`src/rtl/mips_dmem_pkg.sv`:
```
// Shared definitions for the MIPS data-memory arbiter.
//   state_e  : arbiter FSM states (IDLE -> ISSUE -> WAIT -> DONE -> IDLE)
//   REQ_CPU  : requester id of the core load/store port
//   REQ_DMA  : requester id of the loader/DMA port
//   PERF_W   : width of the optional performance counters
//   sat_inc  : saturating increment used by those counters
package mips_dmem_pkg;

  typedef enum logic [1:0] {
    IDLE  = 2'd0,
    ISSUE = 2'd1,
    WAIT  = 2'd2,
    DONE  = 2'd3
  } state_e;

  localparam logic REQ_CPU = 1'b0;
  localparam logic REQ_DMA = 1'b1;

  localparam int PERF_W = 16;

  // Increment that sticks at all-ones instead of wrapping to zero.
  function automatic logic [PERF_W-1:0] sat_inc(input logic [PERF_W-1:0] v);
    if (v == {PERF_W{1'b1}}) begin
      return v;
    end
    return v + PERF_W'(1);
  endfunction

endpackage

```
`src/rtl/rr_arb2.sv`:
```
// Two-way round-robin picker, purely combinational.
//   req_i[0]    : CPU request
//   req_i[1]    : DMA request
//   last_gnt_i  : id of the requester served most recently
//   gnt_id_o    : id of the winner (REQ_CPU / REQ_DMA)
//   gnt_valid_o : at least one request is present
// A single requester always wins; when both request, the one that was
// not served last wins.
module rr_arb2
  import mips_dmem_pkg::*;
(
  input  logic [1:0] req_i,
  input  logic       last_gnt_i,
  output logic       gnt_id_o,
  output logic       gnt_valid_o
);

  always_comb begin
    gnt_valid_o = |req_i;
    gnt_id_o    = REQ_CPU;
    case (req_i)
      2'b01:   gnt_id_o = REQ_CPU;
      2'b10:   gnt_id_o = REQ_DMA;
      2'b11:   gnt_id_o = ~last_gnt_i;
      default: gnt_id_o = REQ_CPU;
    endcase
  end

endmodule

```
`src/rtl/mips_dmem_arbiter.sv`:
```
// Shares the single-port MIPS data memory between the core load/store port
// (CPU) and the loader/DMA port. One access at a time: the winner's fields
// are latched, strobed to memory for one cycle, the fixed memory latency is
// waited out, then a one-cycle ack is returned to the winner.
//
// Parameters:
//   ADDR_W  : byte address width (passed through unchanged)
//   DATA_W  : data word width
//   MEM_LAT : cycles from mem_en_o to valid mem_rdata_i (>= 1)
//
// Ports:
//   clk_i, rst_ni                 : clock (rising edge), async active-low reset
//   cpu_req_i/we_i/addr_i/wdata_i : CPU request and fields
//   cpu_stall_o                   : cpu_req_i & ~cpu_ack_o
//   cpu_ack_o, cpu_rdata_o        : completion pulse and load data
//   dma_req_i/we_i/addr_i/wdata_i : loader request and fields
//   dma_ack_o, dma_rdata_o        : completion pulse and load data
//   mem_en_o/we_o/addr_o/wdata_o  : memory strobe and fields
//   mem_rdata_i                   : memory read data
//   perf_*_cnt_o                  : only with DMEM_ARB_PERF_EN defined
//   state_o                       : current FSM state (debug)
//
// Handshake: a requester raises req with fields stable and keeps them until
// it sees its one-cycle ack; the ack cycle is the only completion indication
// and load data is valid only while ack is high.
//
// Build option: define DMEM_ARB_PERF_EN to add the saturating performance
// counters (completed accesses per requester, IDLE cycles with a conflict).
module mips_dmem_arbiter
  import mips_dmem_pkg::*;
#(
  parameter int ADDR_W  = 32,
  parameter int DATA_W  = 32,
  parameter int MEM_LAT = 1
) (
  input  logic              clk_i,
  input  logic              rst_ni,
  // CPU port
  input  logic              cpu_req_i,
  input  logic              cpu_we_i,
  input  logic [ADDR_W-1:0] cpu_addr_i,
  input  logic [DATA_W-1:0] cpu_wdata_i,
  output logic              cpu_stall_o,
  output logic              cpu_ack_o,
  output logic [DATA_W-1:0] cpu_rdata_o,
  // DMA / loader port
  input  logic              dma_req_i,
  input  logic              dma_we_i,
  input  logic [ADDR_W-1:0] dma_addr_i,
  input  logic [DATA_W-1:0] dma_wdata_i,
  output logic              dma_ack_o,
  output logic [DATA_W-1:0] dma_rdata_o,
  // Data memory
  output logic              mem_en_o,
  output logic              mem_we_o,
  output logic [ADDR_W-1:0] mem_addr_o,
  output logic [DATA_W-1:0] mem_wdata_o,
  input  logic [DATA_W-1:0] mem_rdata_i,
`ifdef DMEM_ARB_PERF_EN
  output logic [PERF_W-1:0] perf_cpu_cnt_o,
  output logic [PERF_W-1:0] perf_dma_cnt_o,
  output logic [PERF_W-1:0] perf_conflict_cnt_o,
`endif
  // Debug
  output state_e            state_o
);

  // Wide enough to hold MEM_LAT itself.
  localparam int CNT_W = (MEM_LAT < 2) ? 1 : $clog2(MEM_LAT + 1);

  state_e              state_q,     state_d;
  logic                gnt_q,       gnt_d;
  logic                last_gnt_q,  last_gnt_d;
  logic [CNT_W-1:0]    cnt_q,       cnt_d;
  logic                mem_en_q,    mem_en_d;
  logic                mem_we_q,    mem_we_d;
  logic [ADDR_W-1:0]   mem_addr_q,  mem_addr_d;
  logic [DATA_W-1:0]   mem_wdata_q, mem_wdata_d;
  logic                cpu_ack_q,   cpu_ack_d;
  logic                dma_ack_q,   dma_ack_d;
  logic [DATA_W-1:0]   cpu_rdata_q, cpu_rdata_d;
  logic [DATA_W-1:0]   dma_rdata_q, dma_rdata_d;

  logic                arb_id;
  logic                arb_valid;

  rr_arb2 u_rr_arb2 (
    .req_i       ({dma_req_i, cpu_req_i}),
    .last_gnt_i  (last_gnt_q),
    .gnt_id_o    (arb_id),
    .gnt_valid_o (arb_valid)
  );

  // ---------------------------------------------------------------------
  // Next-state and datapath logic
  // ---------------------------------------------------------------------
  always_comb begin
    state_d     = state_q;
    gnt_d       = gnt_q;
    last_gnt_d  = last_gnt_q;
    cnt_d       = cnt_q;
    mem_en_d    = 1'b0;
    mem_we_d    = mem_we_q;
    mem_addr_d  = mem_addr_q;
    mem_wdata_d = mem_wdata_q;
    cpu_ack_d   = 1'b0;
    dma_ack_d   = 1'b0;
    cpu_rdata_d = cpu_rdata_q;
    dma_rdata_d = dma_rdata_q;

    case (state_q)
      IDLE: begin
        // Requests are only looked at here; anything raised while busy
        // simply waits for the next IDLE cycle.
        if (arb_valid) begin
          gnt_d = arb_id;
          if (arb_id == REQ_DMA) begin
            mem_we_d    = dma_we_i;
            mem_addr_d  = dma_addr_i;
            mem_wdata_d = dma_wdata_i;
          end else begin
            mem_we_d    = cpu_we_i;
            mem_addr_d  = cpu_addr_i;
            mem_wdata_d = cpu_wdata_i;
          end
          // Registered strobe: high during the ISSUE cycle only.
          mem_en_d = 1'b1;
          state_d  = ISSUE;
        end
      end

      ISSUE: begin
        cnt_d   = CNT_W'(MEM_LAT);
        state_d = WAIT;
      end

      WAIT: begin
        // The counter starts at MEM_LAT, so the last WAIT cycle is exactly
        // MEM_LAT cycles after the strobe, when mem_rdata_i is valid.
        if (cnt_q == CNT_W'(1)) begin
          cnt_d = '0;
          if (gnt_q == REQ_DMA) begin
            dma_ack_d = 1'b1;
            if (!mem_we_q) begin
              dma_rdata_d = mem_rdata_i;
            end
          end else begin
            cpu_ack_d = 1'b1;
            if (!mem_we_q) begin
              cpu_rdata_d = mem_rdata_i;
            end
          end
          state_d = DONE;
        end else begin
          cnt_d = cnt_q - CNT_W'(1);
        end
      end

      DONE: begin
        // Ack is on this cycle; record the winner for the next tie.
        last_gnt_d = gnt_q;
        state_d    = IDLE;
      end

      default: begin
        state_d = IDLE;
      end
    endcase
  end

  // ---------------------------------------------------------------------
  // State registers
  // ---------------------------------------------------------------------
  always_ff @(posedge clk_i or negedge rst_ni) begin
    if (!rst_ni) begin
      state_q     <= IDLE;
      gnt_q       <= REQ_CPU;
      last_gnt_q  <= REQ_DMA;
      cnt_q       <= '0;
      mem_en_q    <= 1'b0;
      mem_we_q    <= 1'b0;
      mem_addr_q  <= '0;
      mem_wdata_q <= '0;
      cpu_ack_q   <= 1'b0;
      dma_ack_q   <= 1'b0;
      cpu_rdata_q <= '0;
      dma_rdata_q <= '0;
    end else begin
      state_q     <= state_d;
      gnt_q       <= gnt_d;
      last_gnt_q  <= last_gnt_d;
      cnt_q       <= cnt_d;
      mem_en_q    <= mem_en_d;
      mem_we_q    <= mem_we_d;
      mem_addr_q  <= mem_addr_d;
      mem_wdata_q <= mem_wdata_d;
      cpu_ack_q   <= cpu_ack_d;
      dma_ack_q   <= dma_ack_d;
      cpu_rdata_q <= cpu_rdata_d;
      dma_rdata_q <= dma_rdata_d;
    end
  end

`ifdef DMEM_ARB_PERF_EN
  // ---------------------------------------------------------------------
  // Performance counters (saturating)
  // ---------------------------------------------------------------------
  logic [PERF_W-1:0] perf_cpu_q,  perf_cpu_d;
  logic [PERF_W-1:0] perf_dma_q,  perf_dma_d;
  logic [PERF_W-1:0] perf_conf_q, perf_conf_d;

  always_comb begin
    perf_cpu_d  = perf_cpu_q;
    perf_dma_d  = perf_dma_q;
    perf_conf_d = perf_conf_q;
    // An access counts as completed in its DONE (ack) cycle.
    if (state_q == DONE) begin
      if (gnt_q == REQ_DMA) begin
        perf_dma_d = sat_inc(perf_dma_q);
      end else begin
        perf_cpu_d = sat_inc(perf_cpu_q);
      end
    end
    if ((state_q == IDLE) && cpu_req_i && dma_req_i) begin
      perf_conf_d = sat_inc(perf_conf_q);
    end
  end

  always_ff @(posedge clk_i or negedge rst_ni) begin
    if (!rst_ni) begin
      perf_cpu_q  <= '0;
      perf_dma_q  <= '0;
      perf_conf_q <= '0;
    end else begin
      perf_cpu_q  <= perf_cpu_d;
      perf_dma_q  <= perf_dma_d;
      perf_conf_q <= perf_conf_d;
    end
  end

  assign perf_cpu_cnt_o      = perf_cpu_q;
  assign perf_dma_cnt_o      = perf_dma_q;
  assign perf_conflict_cnt_o = perf_conf_q;
`endif

  // ---------------------------------------------------------------------
  // Outputs
  // ---------------------------------------------------------------------
  assign cpu_stall_o = cpu_req_i & ~cpu_ack_q;
  assign cpu_ack_o   = cpu_ack_q;
  assign cpu_rdata_o = cpu_rdata_q;
  assign dma_ack_o   = dma_ack_q;
  assign dma_rdata_o = dma_rdata_q;
  assign mem_en_o    = mem_en_q;
  assign mem_we_o    = mem_we_q;
  assign mem_addr_o  = mem_addr_q;
  assign mem_wdata_o = mem_wdata_q;
  assign state_o     = state_q;

endmodule

```
`config.mk`:
```
export PLATFORM = asap7
export DESIGN_NAME = mips_dmem_arbiter
export DESIGN_NICKNAME = d
export VERILOG_FILES = /design/src/rtl/mips_dmem_pkg.sv /design/src/rtl/rr_arb2.sv /design/src/rtl/mips_dmem_arbiter.sv
export SDC_FILE = /design/constraint.sdc
export NUM_CORES = 1
export LEC_CHECK = 0
export BUFFER_PORTS_ARGS = -buffer_cell BUFx2_ASAP7_75t_R
export CAP_MARGIN = 10
export CORE_MARGIN = 0.75
export CORE_UTILIZATION = 46
export CORNER = BC
export CTS_CLUSTER_DIAMETER = 15
export DETAILED_ROUTE_END_ITERATION = 8
export GPL_ROUTABILITY_DRIVEN = 0
export PLACE_DENSITY_LB_ADDON = 0.05
export SLEW_MARGIN = 20
export SYNTH_ARGS = -nofsm -noshare
export SYNTH_HDL_FRONTEND = slang
export SYNTH_SLANG_ARGS = --single-unit
export TNS_END_PERCENT = 10
```
`constraint.sdc`:
```
# times in ps, capacitances in fF
create_clock -name clk_i -period 160 [get_ports clk_i]
set_input_delay 32 -clock clk_i [delete_from_list [all_inputs] [get_ports clk_i]]
set_output_delay 32 -clock clk_i [all_outputs]
set_load 1 [all_outputs]
```
==> results of run 1 <==
## path summary, 6_finish.rpt
kind	to	slack, ps	cells past startpoint
setup / recovery	cpu_rdata_o[30]	-22	5
hold / removal	dma_rdata_o[28]	7	4
setup reg to reg	cpu_rdata_o[30]	-22	5
hold reg to reg	dma_ack_o	45	1
max in group asynchronous	mem_wdata_o[31]	115	4
min in group clk_i	dma_rdata_o[16]	8	4
## synth_stat cells
library cell and instances:
AND2x2 67, AND3x1 2, AO21x1 66, AO32x1 1
AOI21x1 2, BUFx12f 6, BUFx2 19, BUFx3 11
BUFx4f 1, BUFx6f 7, DFFASRHQNx1 137, INVx1 136
INVx2 1, INVx4 1, NAND2x1 65, NOR2x1 3
OA21x2 65, OA22x2 65, OAI21x1 1, OR3x1 1
OR5x1 2, TIEHIx1 1, XOR2x2 2
## critical path, delay by kind of cell (launching register included)
kind	cells	cell delay, ps
AO/OA/AOI/OAI	1	16
buffers and inverters	2	41
flip-flops	1	43
AND/OR/NAND/NOR	2	61
## logic make-up (layout without fill, tap and decap cells)
group                  Yosys count  in the layout
AO/OA/AOI/OAI                  200            200
buffers and inverters          182            708
AND/OR/NAND/NOR                140            140
flip-flops                     137            137
XOR/XNOR                         2              2
other                            1            137
## metal layers
metal / track usage, % / routed length, µm / part of all wire, % / vias up
M4: 5.16 / 311 / 13 / 189
M3: 23.9 / 1220 / 49 / 632
M5: 4.42 / 137 / 5.6 / 0
M2: 24.5 / 802 / 32 / 4408
M7: 0 / 0 / 0 / -
M6: 0 / 0 / 0 / 0
M1: - / - / - / 3252
## what timing repair did
item,4_1_cts,5_1_grt
endpoints found under the hold margin,151,1
gates cloned,2,1
pin swaps,6,7
setup buffers,4,0
hold buffers,196,1
gates resized for setup,87,67
endpoints found under the setup margin,202,267
## flip-flops by register name, indices dropped and copies added (netlist names), 2 cells and up
signal	count
cpu_rdata_o	32
dma_rdata_o	32
mem_addr_o	32
mem_wdata_o	32
state_o	2
## power breakdown
| part | internal (mW) | switching (mW) | leakage [nW] |
|---|---|---|---|
| Clock | 0.759 | 0.568 | 4.67 |
| Sequential | 2.36 | 0.366 | 16.6 |
| Combinational | 2.44 | 1.61 | 58.2 |
## final cells by class
cell class | count | area (µm²)
Tap cell | 106 | 3.09
Inverter | 138 | 6.14
Clock inverter | 11 | 1.43
Tie cell | 137 | 5.99
Timing Repair Buffer | 539 | 43.6
Sequential cell | 137 | 51.9
Multi-Input combinational cell | 342 | 35.2
Clock buffer | 20 | 4.07
Fill cell | 1110 | 57.2
## through the flow
stage	setup TNS, ps	cell area, µm²	utilization, %
after floorplan	-532	104	-
after global placement	-1183	128	61.4
after detailed placement	-1357	128	61.4
after CTS	-2215	150	71.9
after global routing	-3563	151	72.6
final	-2387	151	72.6
==> flow_metrics.py, run 1 <==
metrics = {
    "sta": {
        "max_slew_margin_pct": 73.2,
        "fin_crit_ps": 182,
        "worst_slack_ps": -22.1,
        "tightest_slew_ps": 85.9,
        "drv_slew": 0,
        "timing.fmax_mhz": 5490,
        "hold_violations": 0,
        "rsz0062_at_grt": "yes",
        "setup_viol": 196,
        "whs_ps": 7.11,
        "skew_ps": 3.03,
        "finalCritPeriodShare_pct": 114,
    },
    "synth": {
        "yosys_warnings": 1,
        "syn_area_per_cell_um2": 0.148,
        "synth_top_area_cell": "DFFASRHQNx1",
        "yosys.area_share.simple_pct": 12.5,
        "ys_ff_latch": 137,
        "synth_comb_area_leader": "compound AO/OA/AOI/OAI gates",
        "synth_compound_area_share_pct": 22.8,
        "synth_top_area_share_pct": 52.9,
        "syn_area_um2": 98.1,
        "synth-seq-area-share_pct": 52.9,
        "synth.area.top_cells": "DFFASRHQNx1 (53%), OA22x2 (9.7%), OA21x2 (6.8%)",
        "synth_cell_types": 23,
        "synthCells": 662,
        "synthAdderAreaFrac_pct": 0,
        "synth-xor-area-share_pct": 0.327,
    },
    "cts": {
        "clock-root-buffer": "BUFx4",
        "clock_latency_ps": 61,
        "cts_tree": "done",
        "numCtsBuffers": 17,
        "h-tree-depth": 4,
        "clockBufferDepth": 2,
        "cts_sinks": 137,
        "cts.clk_slew.worst_paths_ps": 13,
    },
    "setup_path": {
        "timing.critical_path.from": "state_o[1]",
        "start_kind": "flop",
        "cp_max_fo": 20,
        "crit_type": "flop to flop",
        "crit_chain": "BUFx3 -> OR5x2 -> BUFx12f -> NAND2x1 -> OA21x2",
        "crit_required_ps": 208,
        "crit_path_end_kind": "flop",
        "timing.rr.start": "state_o[1]",
        "cpPeakStageDelay_ps": 49,
        "slowest_stage": "OR5x2",
        "cp_data_arrival_time_ps": 230,
    },
    "power": {
        "peakVddDrop_v": 0.0150,
        "p_leak_nw": 79.5,
        "power_mw": 8.10,
        "power_density_nw_per_um2": 53500,
    },
    "detailed_routing": {
        "vias": 8481,
        "routed_wl_um": 2470,
        "drt_iter0_markers": 134,
        "wire_per_inst_um": 1.73,
        "routed_via_density": 5.93,
        "drtPass1Iterations": 4,
        "ant_nets": 0,
        "drc": 0,
    },
    "finish": {
        "finalNonFillerCells": 1430,
        "areaGrowthSynthToFinish_pct": 54.3,
        "drive_above_1_share_pct": 58.7,
        "fin_nets": 1478,
        "antenna-diode-count": 0,
        "layout_commonest_cell": "BUFx2",
        "final_cell_mix": "BUFx2 (362), BUFx3 (154), DFFASRHQNx1 (137), TIEHIx1 (137), INVx1 (134)",
    },
    "place": {
        "dp_hpwl_um": 1730,
        "pre_cts_ws_ps": -14.6,
        "portBuffers": 300,
        "dpl.cell_count": 1195,
    },
    "global_route": {
        "grt_overflow": 0,
        "grt_first_pass_wirelength_um": 4020,
        "track_usage_pct": 11.8,
        "grt_max_degree": 43,
        "grt_pass1_vias": 8666,
    },
    "floorplan": {
        "die_h_um": 16.1,
        "coreArea_um2": 209,
        "rows": 53,
        "io-pin-count": 301,
        "dieArea_um2": 259,
        "die_x_um": 16.1,
        "start_util_pct": 47.0,
    },
    "outcome": {
        "status": "complete, but fails checks",
        "violations": "negative setup slack",
    },
    "job": {
        "drv_cap": 0,
    },
    "min_path": {
        "min_path_type": "input port to asynchronous set/reset pin",
    },
}
No activity file was read; power rests on OpenSTA's default activity.
==> run 2: changes to the inputs <==
- CORE_UTILIZATION: 46 -> 47
- SYNTH_HIERARCHICAL: unset -> 1
- SYNTH_MINIMUM_KEEP_SIZE: unset -> 0
- clock period: 160 -> 190 ps (I/O delays scaled with it)
==> run 2 against run 1 <==
Against the previous run:
- the run now ends clean
- synthesized cell count grew 10%
- total power shrank 23%
- via count shrank 3.8%
- final area shrank 4.8%
- clock skew grew 0.72 ps
- synthesized area grew 1.5%
- fmax shrank 3.1%
- flip-flop and latch count is the same
- setup slack gained 24 ps
- non-clock buffer count shrank 107
- sequential share of layout area grew 1.7 points
- clock power shrank 17%
==> flow_metrics.py, run 2 <==
metrics = {
    "setup_path": {
        "cp_max_fo": 17,
        "crit_path_end_kind": "flop",
        "start_kind": "flop",
        "cp_data_arrival_time_ps": 234,
        "crit_required_ps": 236,
        "crit_type": "flop to flop",
    },
    "detailed_routing": {
        "drtPass1Iterations": 4,
        "routed_wl_um": 2320,
        "m3_length_um": 1110,
        "top_layer_used": "M6",
        "routed_via_density": 5.86,
        "wl_m2_um": 780,
        "wire_per_inst_um": 1.67,
        "drt_iter0_markers": 127,
        "vias": 8156,
        "m4_length_um": 251,
        "ant_nets": 0,
        "drc": 0,
    },
    "synth": {
        "yosys_warnings": 33,
        "synth_top_area_share_pct": 52.2,
        "synth.area.top_cells": "DFFASRHQNx1 (52%), INVx1 (8.8%), NAND2x1 (8.6%)",
        "synth_cell_types": 23,
        "yosysMostFrequentCell": "INVx1",
        "syn_area_um2": 99.6,
        "synth-seq-area-share_pct": 52.2,
        "ys_async_sr_fraction_pct": 100,
        "ys_top_cells_by_count": "INVx1 (201), DFFASRHQNx1 (137), NAND2x1 (98)",
        "synth_top_area_cell": "DFFASRHQNx1",
        "synthFlopType": "DFFASRHQNx1",
        "syn_area_per_cell_um2": 0.136,
        "ys_ff_latch": 137,
        "synthCells": 730,
    },
    "cts": {
        "clockBufferDepth": 2,
        "cts_tree": "done",
        "clock_latency_ps": 62,
        "clock-root-buffer": "BUFx4",
        "h-tree-depth": 4,
        "cts_sinks": 137,
        "cts.clk_slew.worst_paths_ps": 13,
        "numCtsBuffers": 17,
    },
    "finish": {
        "areaGrowthSynthToFinish_pct": 44.7,
        "final_cell_mix": "BUFx2 (386), INVx1 (201), DFFASRHQNx1 (137), TIEHIx1 (137), NAND2x1 (98)",
        "fin_nets": 1438,
        "antenna-diode-count": 0,
        "layout_commonest_cell": "BUFx2",
        "drive_above_1_share_pct": 44.7,
    },
    "sta": {
        "whs_ps": 1.07,
        "hold_violations": 0,
        "finalCritPeriodShare_pct": 98.9,
        "tightest_slew_ps": 81.9,
        "max_slew_margin_pct": 74.4,
        "skew_ps": 3.74,
        "rsz0062_at_grt": "yes",
        "fin_tns_setup_ps": 0,
        "drv_slew": 0,
        "worst_slack_ps": 2.07,
        "setup_viol": 0,
        "fin_crit_ps": 188,
        "timing.fmax_mhz": 5320,
    },
    "floorplan": {
        "coreArea_um2": 208,
        "start_util_pct": 47.9,
        "die_x_um": 16.1,
        "rows": 53,
        "dieArea_um2": 258,
        "io-pin-count": 301,
        "die_h_um": 16.1,
    },
    "min_path": {
        "min_path_type": "input port to flop",
    },
    "global_route": {
        "grt_first_pass_wirelength_um": 3650,
        "grt_overflow": 0,
        "grt_max_degree": 68,
        "grt_pass1_vias": 7797,
        "track_usage_pct": 10.9,
    },
    "power": {
        "power_mw": 6.22,
        "p_leak_nw": 72.7,
        "power_density_nw_per_um2": 43100,
        "peakVddDrop_v": 0.0117,
    },
    "outcome": {
        "status": "complete, no violations",
    },
    "job": {
        "drv_cap": 0,
    },
    "place": {
        "dp_hpwl_um": 1740,
        "pre_cts_ws_ps": 7.07,
        "portBuffers": 300,
    },
}
[run 2: per-stage QoR]
step | instance area [µm²] | instances | utilization (%)
detailed placement | 132 | 1264 | 63.3
floorplan | 106 | 866 | -
CTS | 141 | 1360 | 68.0
finish | 144 | 1391 | 69.3
global route | 144 | 1391 | 69.3
global placement | 132 | 1264 | 63.3
[run 2: worst paths after layout]
kind                                  from         endpoint  slack, ps  cells past startpoint
setup reg to reg                state_o[0]   mem_addr_o[22]          2                      7
setup / recovery                state_o[0]   mem_addr_o[22]          2                      7
max in group asynchronous           rst_ni   cpu_rdata_o[5]        122                      4
hold reg to reg            mem_wdata_o[15]  mem_wdata_o[15]         39                      1
min in group asynchronous           rst_ni            gnt_q          8                      3
hold / removal               cpu_addr_i[7]    mem_addr_o[7]          1                      4
[run 2: critical path: stages (launching register included)]
cell,delay [ps]
DFFASRHQNx1,52
INVx5,9
BUFx6f,13
OR3x2,19
INVx3,11
BUFx3,22
OA211x2,32
AOI21x1,9
[run 2: repair_timing]
item,in CTS,in global routing
setup endpoints to repair,2,22
setup buffers,1,3
resized for setup,2,6
hold endpoints to repair,107,24
hold buffers,64,26
pin swaps,0,3
gates cloned,0,2
[run 2: logic make-up (layout without fill, tap and decap cells)]
kind of cell	count (synthesis)	in the layout	share of synthesized area, %
buf+inv	250	669	13.2
compound gates	198	198	21.7
simple gates	142	142	12.5
flops	137	137	52.2
xor+xnor	2	2	0.322
other cells	1	137	0.0439
[run 2: area by class of cell]
cell class	instances	area (µm²)
fill	1152	63.7
sequential	137	51.9
multi-input combinational	342	34.7
timing repair buffer	432	34.3
inverter	205	9.10
tie	137	5.99
clock buffer	21	4.02
tap	106	3.09
clock inverter	11	1.01
[run 2: where the power goes]
part / leakage, nW / total (mW) / switching (mW) / internal, mW
clock: 4.55 / 1.10 / 0.473 / 0.622
combinational: 51.8 / 2.79 / 1.26 / 1.54
sequential: 16.3 / 2.33 / 0.417 / 1.91
total: 72.7 / 6.22 / 2.15 / 4.07
[run 2: per-layer routing]
layer,vias up,GRT usage (%)
M1,3170,-
M7,-,0
M3,547,20.9
M4,201,4.96
M5,2,5.13
M2,4236,23.0
M6,0,0
==> run 3: changes to the inputs <==
- BUFFER_PORTS_ARGS: -buffer_cell BUFx2_ASAP7_75t_R -> unset
- DONT_BUFFER_PORTS: unset -> 1
==> run 3 against run 2 <==
Against the previous run:
- the run now ends with negative setup slack unresolved
- utilization fell by 6.7 points
- sequential share of layout area up 3.8 points
- combinational power fell by 18%
- clock skew fell by 0.56 ps
- register-to-register slack got worse by 10 ps
- clock-buffer cell count grew 1
- die area unchanged
- setup slack got worse by 10 ps
- critical path depth is 2 lower
- sequential power about the same
- critical path type unchanged
==> flow_metrics.py, run 3 (synthesis results as in run 2) <==
metrics = {
    "outcome": {
        "status": "complete, but fails checks",
        "violations": "negative setup slack",
    },
    "setup_path": {
        "crit_type": "flop to flop",
        "start_kind": "flop",
        "reg2reg_slack_ps": -8,
        "cp_max_fo": 32,
        "cp_data_arrival_time_ps": 244,
        "crit_path_end_kind": "flop",
        "crit_required_ps": 236,
    },
    "sta": {
        "hold_violations": 0,
        "timing.fmax_mhz": 5050,
        "drv_slew": 0,
        "whs_ps": 1.64,
        "tightest_slew_ps": 104,
        "skew_ps": 3.18,
        "setup_viol": 12,
        "finalCritPeriodShare_pct": 104,
        "rsz0062_at_grt": "yes",
        "max_slew_margin_pct": 67.4,
        "fin_crit_ps": 198,
        "worst_slack_ps": -8.00,
    },
    "detailed_routing": {
        "routed_via_density": 6.31,
        "routed_wl_um": 2220,
        "ant_nets": 0,
        "m4_length_um": 206,
        "drtPass1Iterations": 4,
        "wire_per_inst_um": 1.84,
        "wl_m2_um": 728,
        "drc": 0,
        "drt_iter0_markers": 118,
        "vias": 7628,
        "m3_length_um": 1160,
    },
    "finish": {
        "final_cell_mix": "BUFx2 (222), INVx1 (201), DFFASRHQNx1 (137), TIEHIx1 (137), NAND2x1 (98)",
        "layout_commonest_cell": "BUFx2",
        "fin_nets": 1256,
        "areaGrowthSynthToFinish_pct": 30.8,
        "antenna-diode-count": 0,
        "drive_above_1_share_pct": 35.5,
        "finalNonFillerCells": 1209,
        "fillers": 1132,
    },
    "cts": {
        "cts_sinks": 137,
        "cts_tree": "done",
        "cts.clk_slew.worst_paths_ps": 13,
        "h-tree-depth": 4,
        "clock-root-buffer": "BUFx4",
        "clockBufferDepth": 2,
        "clock_latency_ps": 60,
        "numCtsBuffers": 17,
    },
    "floorplan": {
        "coreArea_um2": 208,
        "die_x_um": 16.1,
        "dieArea_um2": 258,
        "start_util_pct": 47.9,
        "io-pin-count": 301,
        "die_h_um": 16.1,
        "rows": 53,
    },
    "place": {
        "portBuffers": 0,
        "dpl.cell_count": 949,
        "pre_cts_ws_ps": 6.73,
        "dp_hpwl_um": 1560,
    },
    "power": {
        "power_density_nw_per_um2": 44300,
        "p_leak_nw": 63.0,
        "peakVddDrop_v": 0.0104,
        "power_mw": 5.77,
    },
    "global_route": {
        "grt_max_degree": 138,
        "grt_pass1_vias": 7470,
        "grt_first_pass_wirelength_um": 3470,
        "track_usage_pct": 10.3,
        "grt_overflow": 0,
    },
    "job": {
        "drv_cap": 0,
    },
    "min_path": {
        "min_path_type": "input port to flop",
    },
}
==> run 3: final cells by class <==
class                   instances  area, µm²  area share, %
clock buffers                  22       4.32           3.31
clock inverters                10       1.15          0.884
inverters                     205       9.10           6.98
multi-input cells             342       34.7           26.6
flip-flops and latches        137       51.9           39.9
well taps                     106       3.09           2.37
tie cells                     137       5.99           4.60
repair buffers                250       20.0           15.4
==> run 3: path summary, 6_finish.rpt <==
path,from,to,depth (start not counted)
setup / recovery,state_o[0],cpu_rdata_o[0],5
hold / removal,dma_wdata_i[15],mem_wdata_o[15],4
setup reg to reg,state_o[0],cpu_rdata_o[0],5
hold reg to reg,mem_addr_o[6],mem_addr_o[6],1
max in group asynchronous,rst_ni,cpu_rdata_o[8],4
min in group asynchronous,rst_ni,mem_wdata_o[14],3
==> run 3: repair_timing <==
item                       CTS  global route
hold endpoints to repair   266            52
setup buffers                0             1
setup endpoints to repair    0            56
hold buffers               197            29
==> run 3: power breakdown <==
part	internal, mW	switching (mW)	leakage [nW]	total, mW
clock	0.667	0.471	4.82	1.14
combinational	1.15	1.14	41.8	2.29
sequential	1.91	0.432	16.3	2.34
==> run 3: metal layers <==
metal | share of wire, % | up-vias | GRT usage, %
M1 | - | 2806 | -
M4 | 9.3 | 193 | 3.63
M6 | 0 | 2 | 0
M2 | 33 | 4079 | 21.1
M7 | 0.18 | - | 0.175
M3 | 52 | 546 | 21.9
M5 | 5.5 | 2 | 3.81
==> run 3: worst max-delay path, stage by stage, from the launching register on <==
cell	delay (ps)
DFFASRHQNx1	52
INVx5	10
OR5x2	46
BUFx10	24
NAND2x1	16
OA21x2	17
==> run 3: through the flow <==
step                      instance area [µm²]  utilization [%]  setup TNS (ps)
after global routing                      130             62.7         -0.0286
after floorplan                           106                -               0
after detailed placement                  107             51.6               0
final                                     130             62.7           -44.8
after global placement                    107             51.6               0
after CTS                                 127             61.2               0
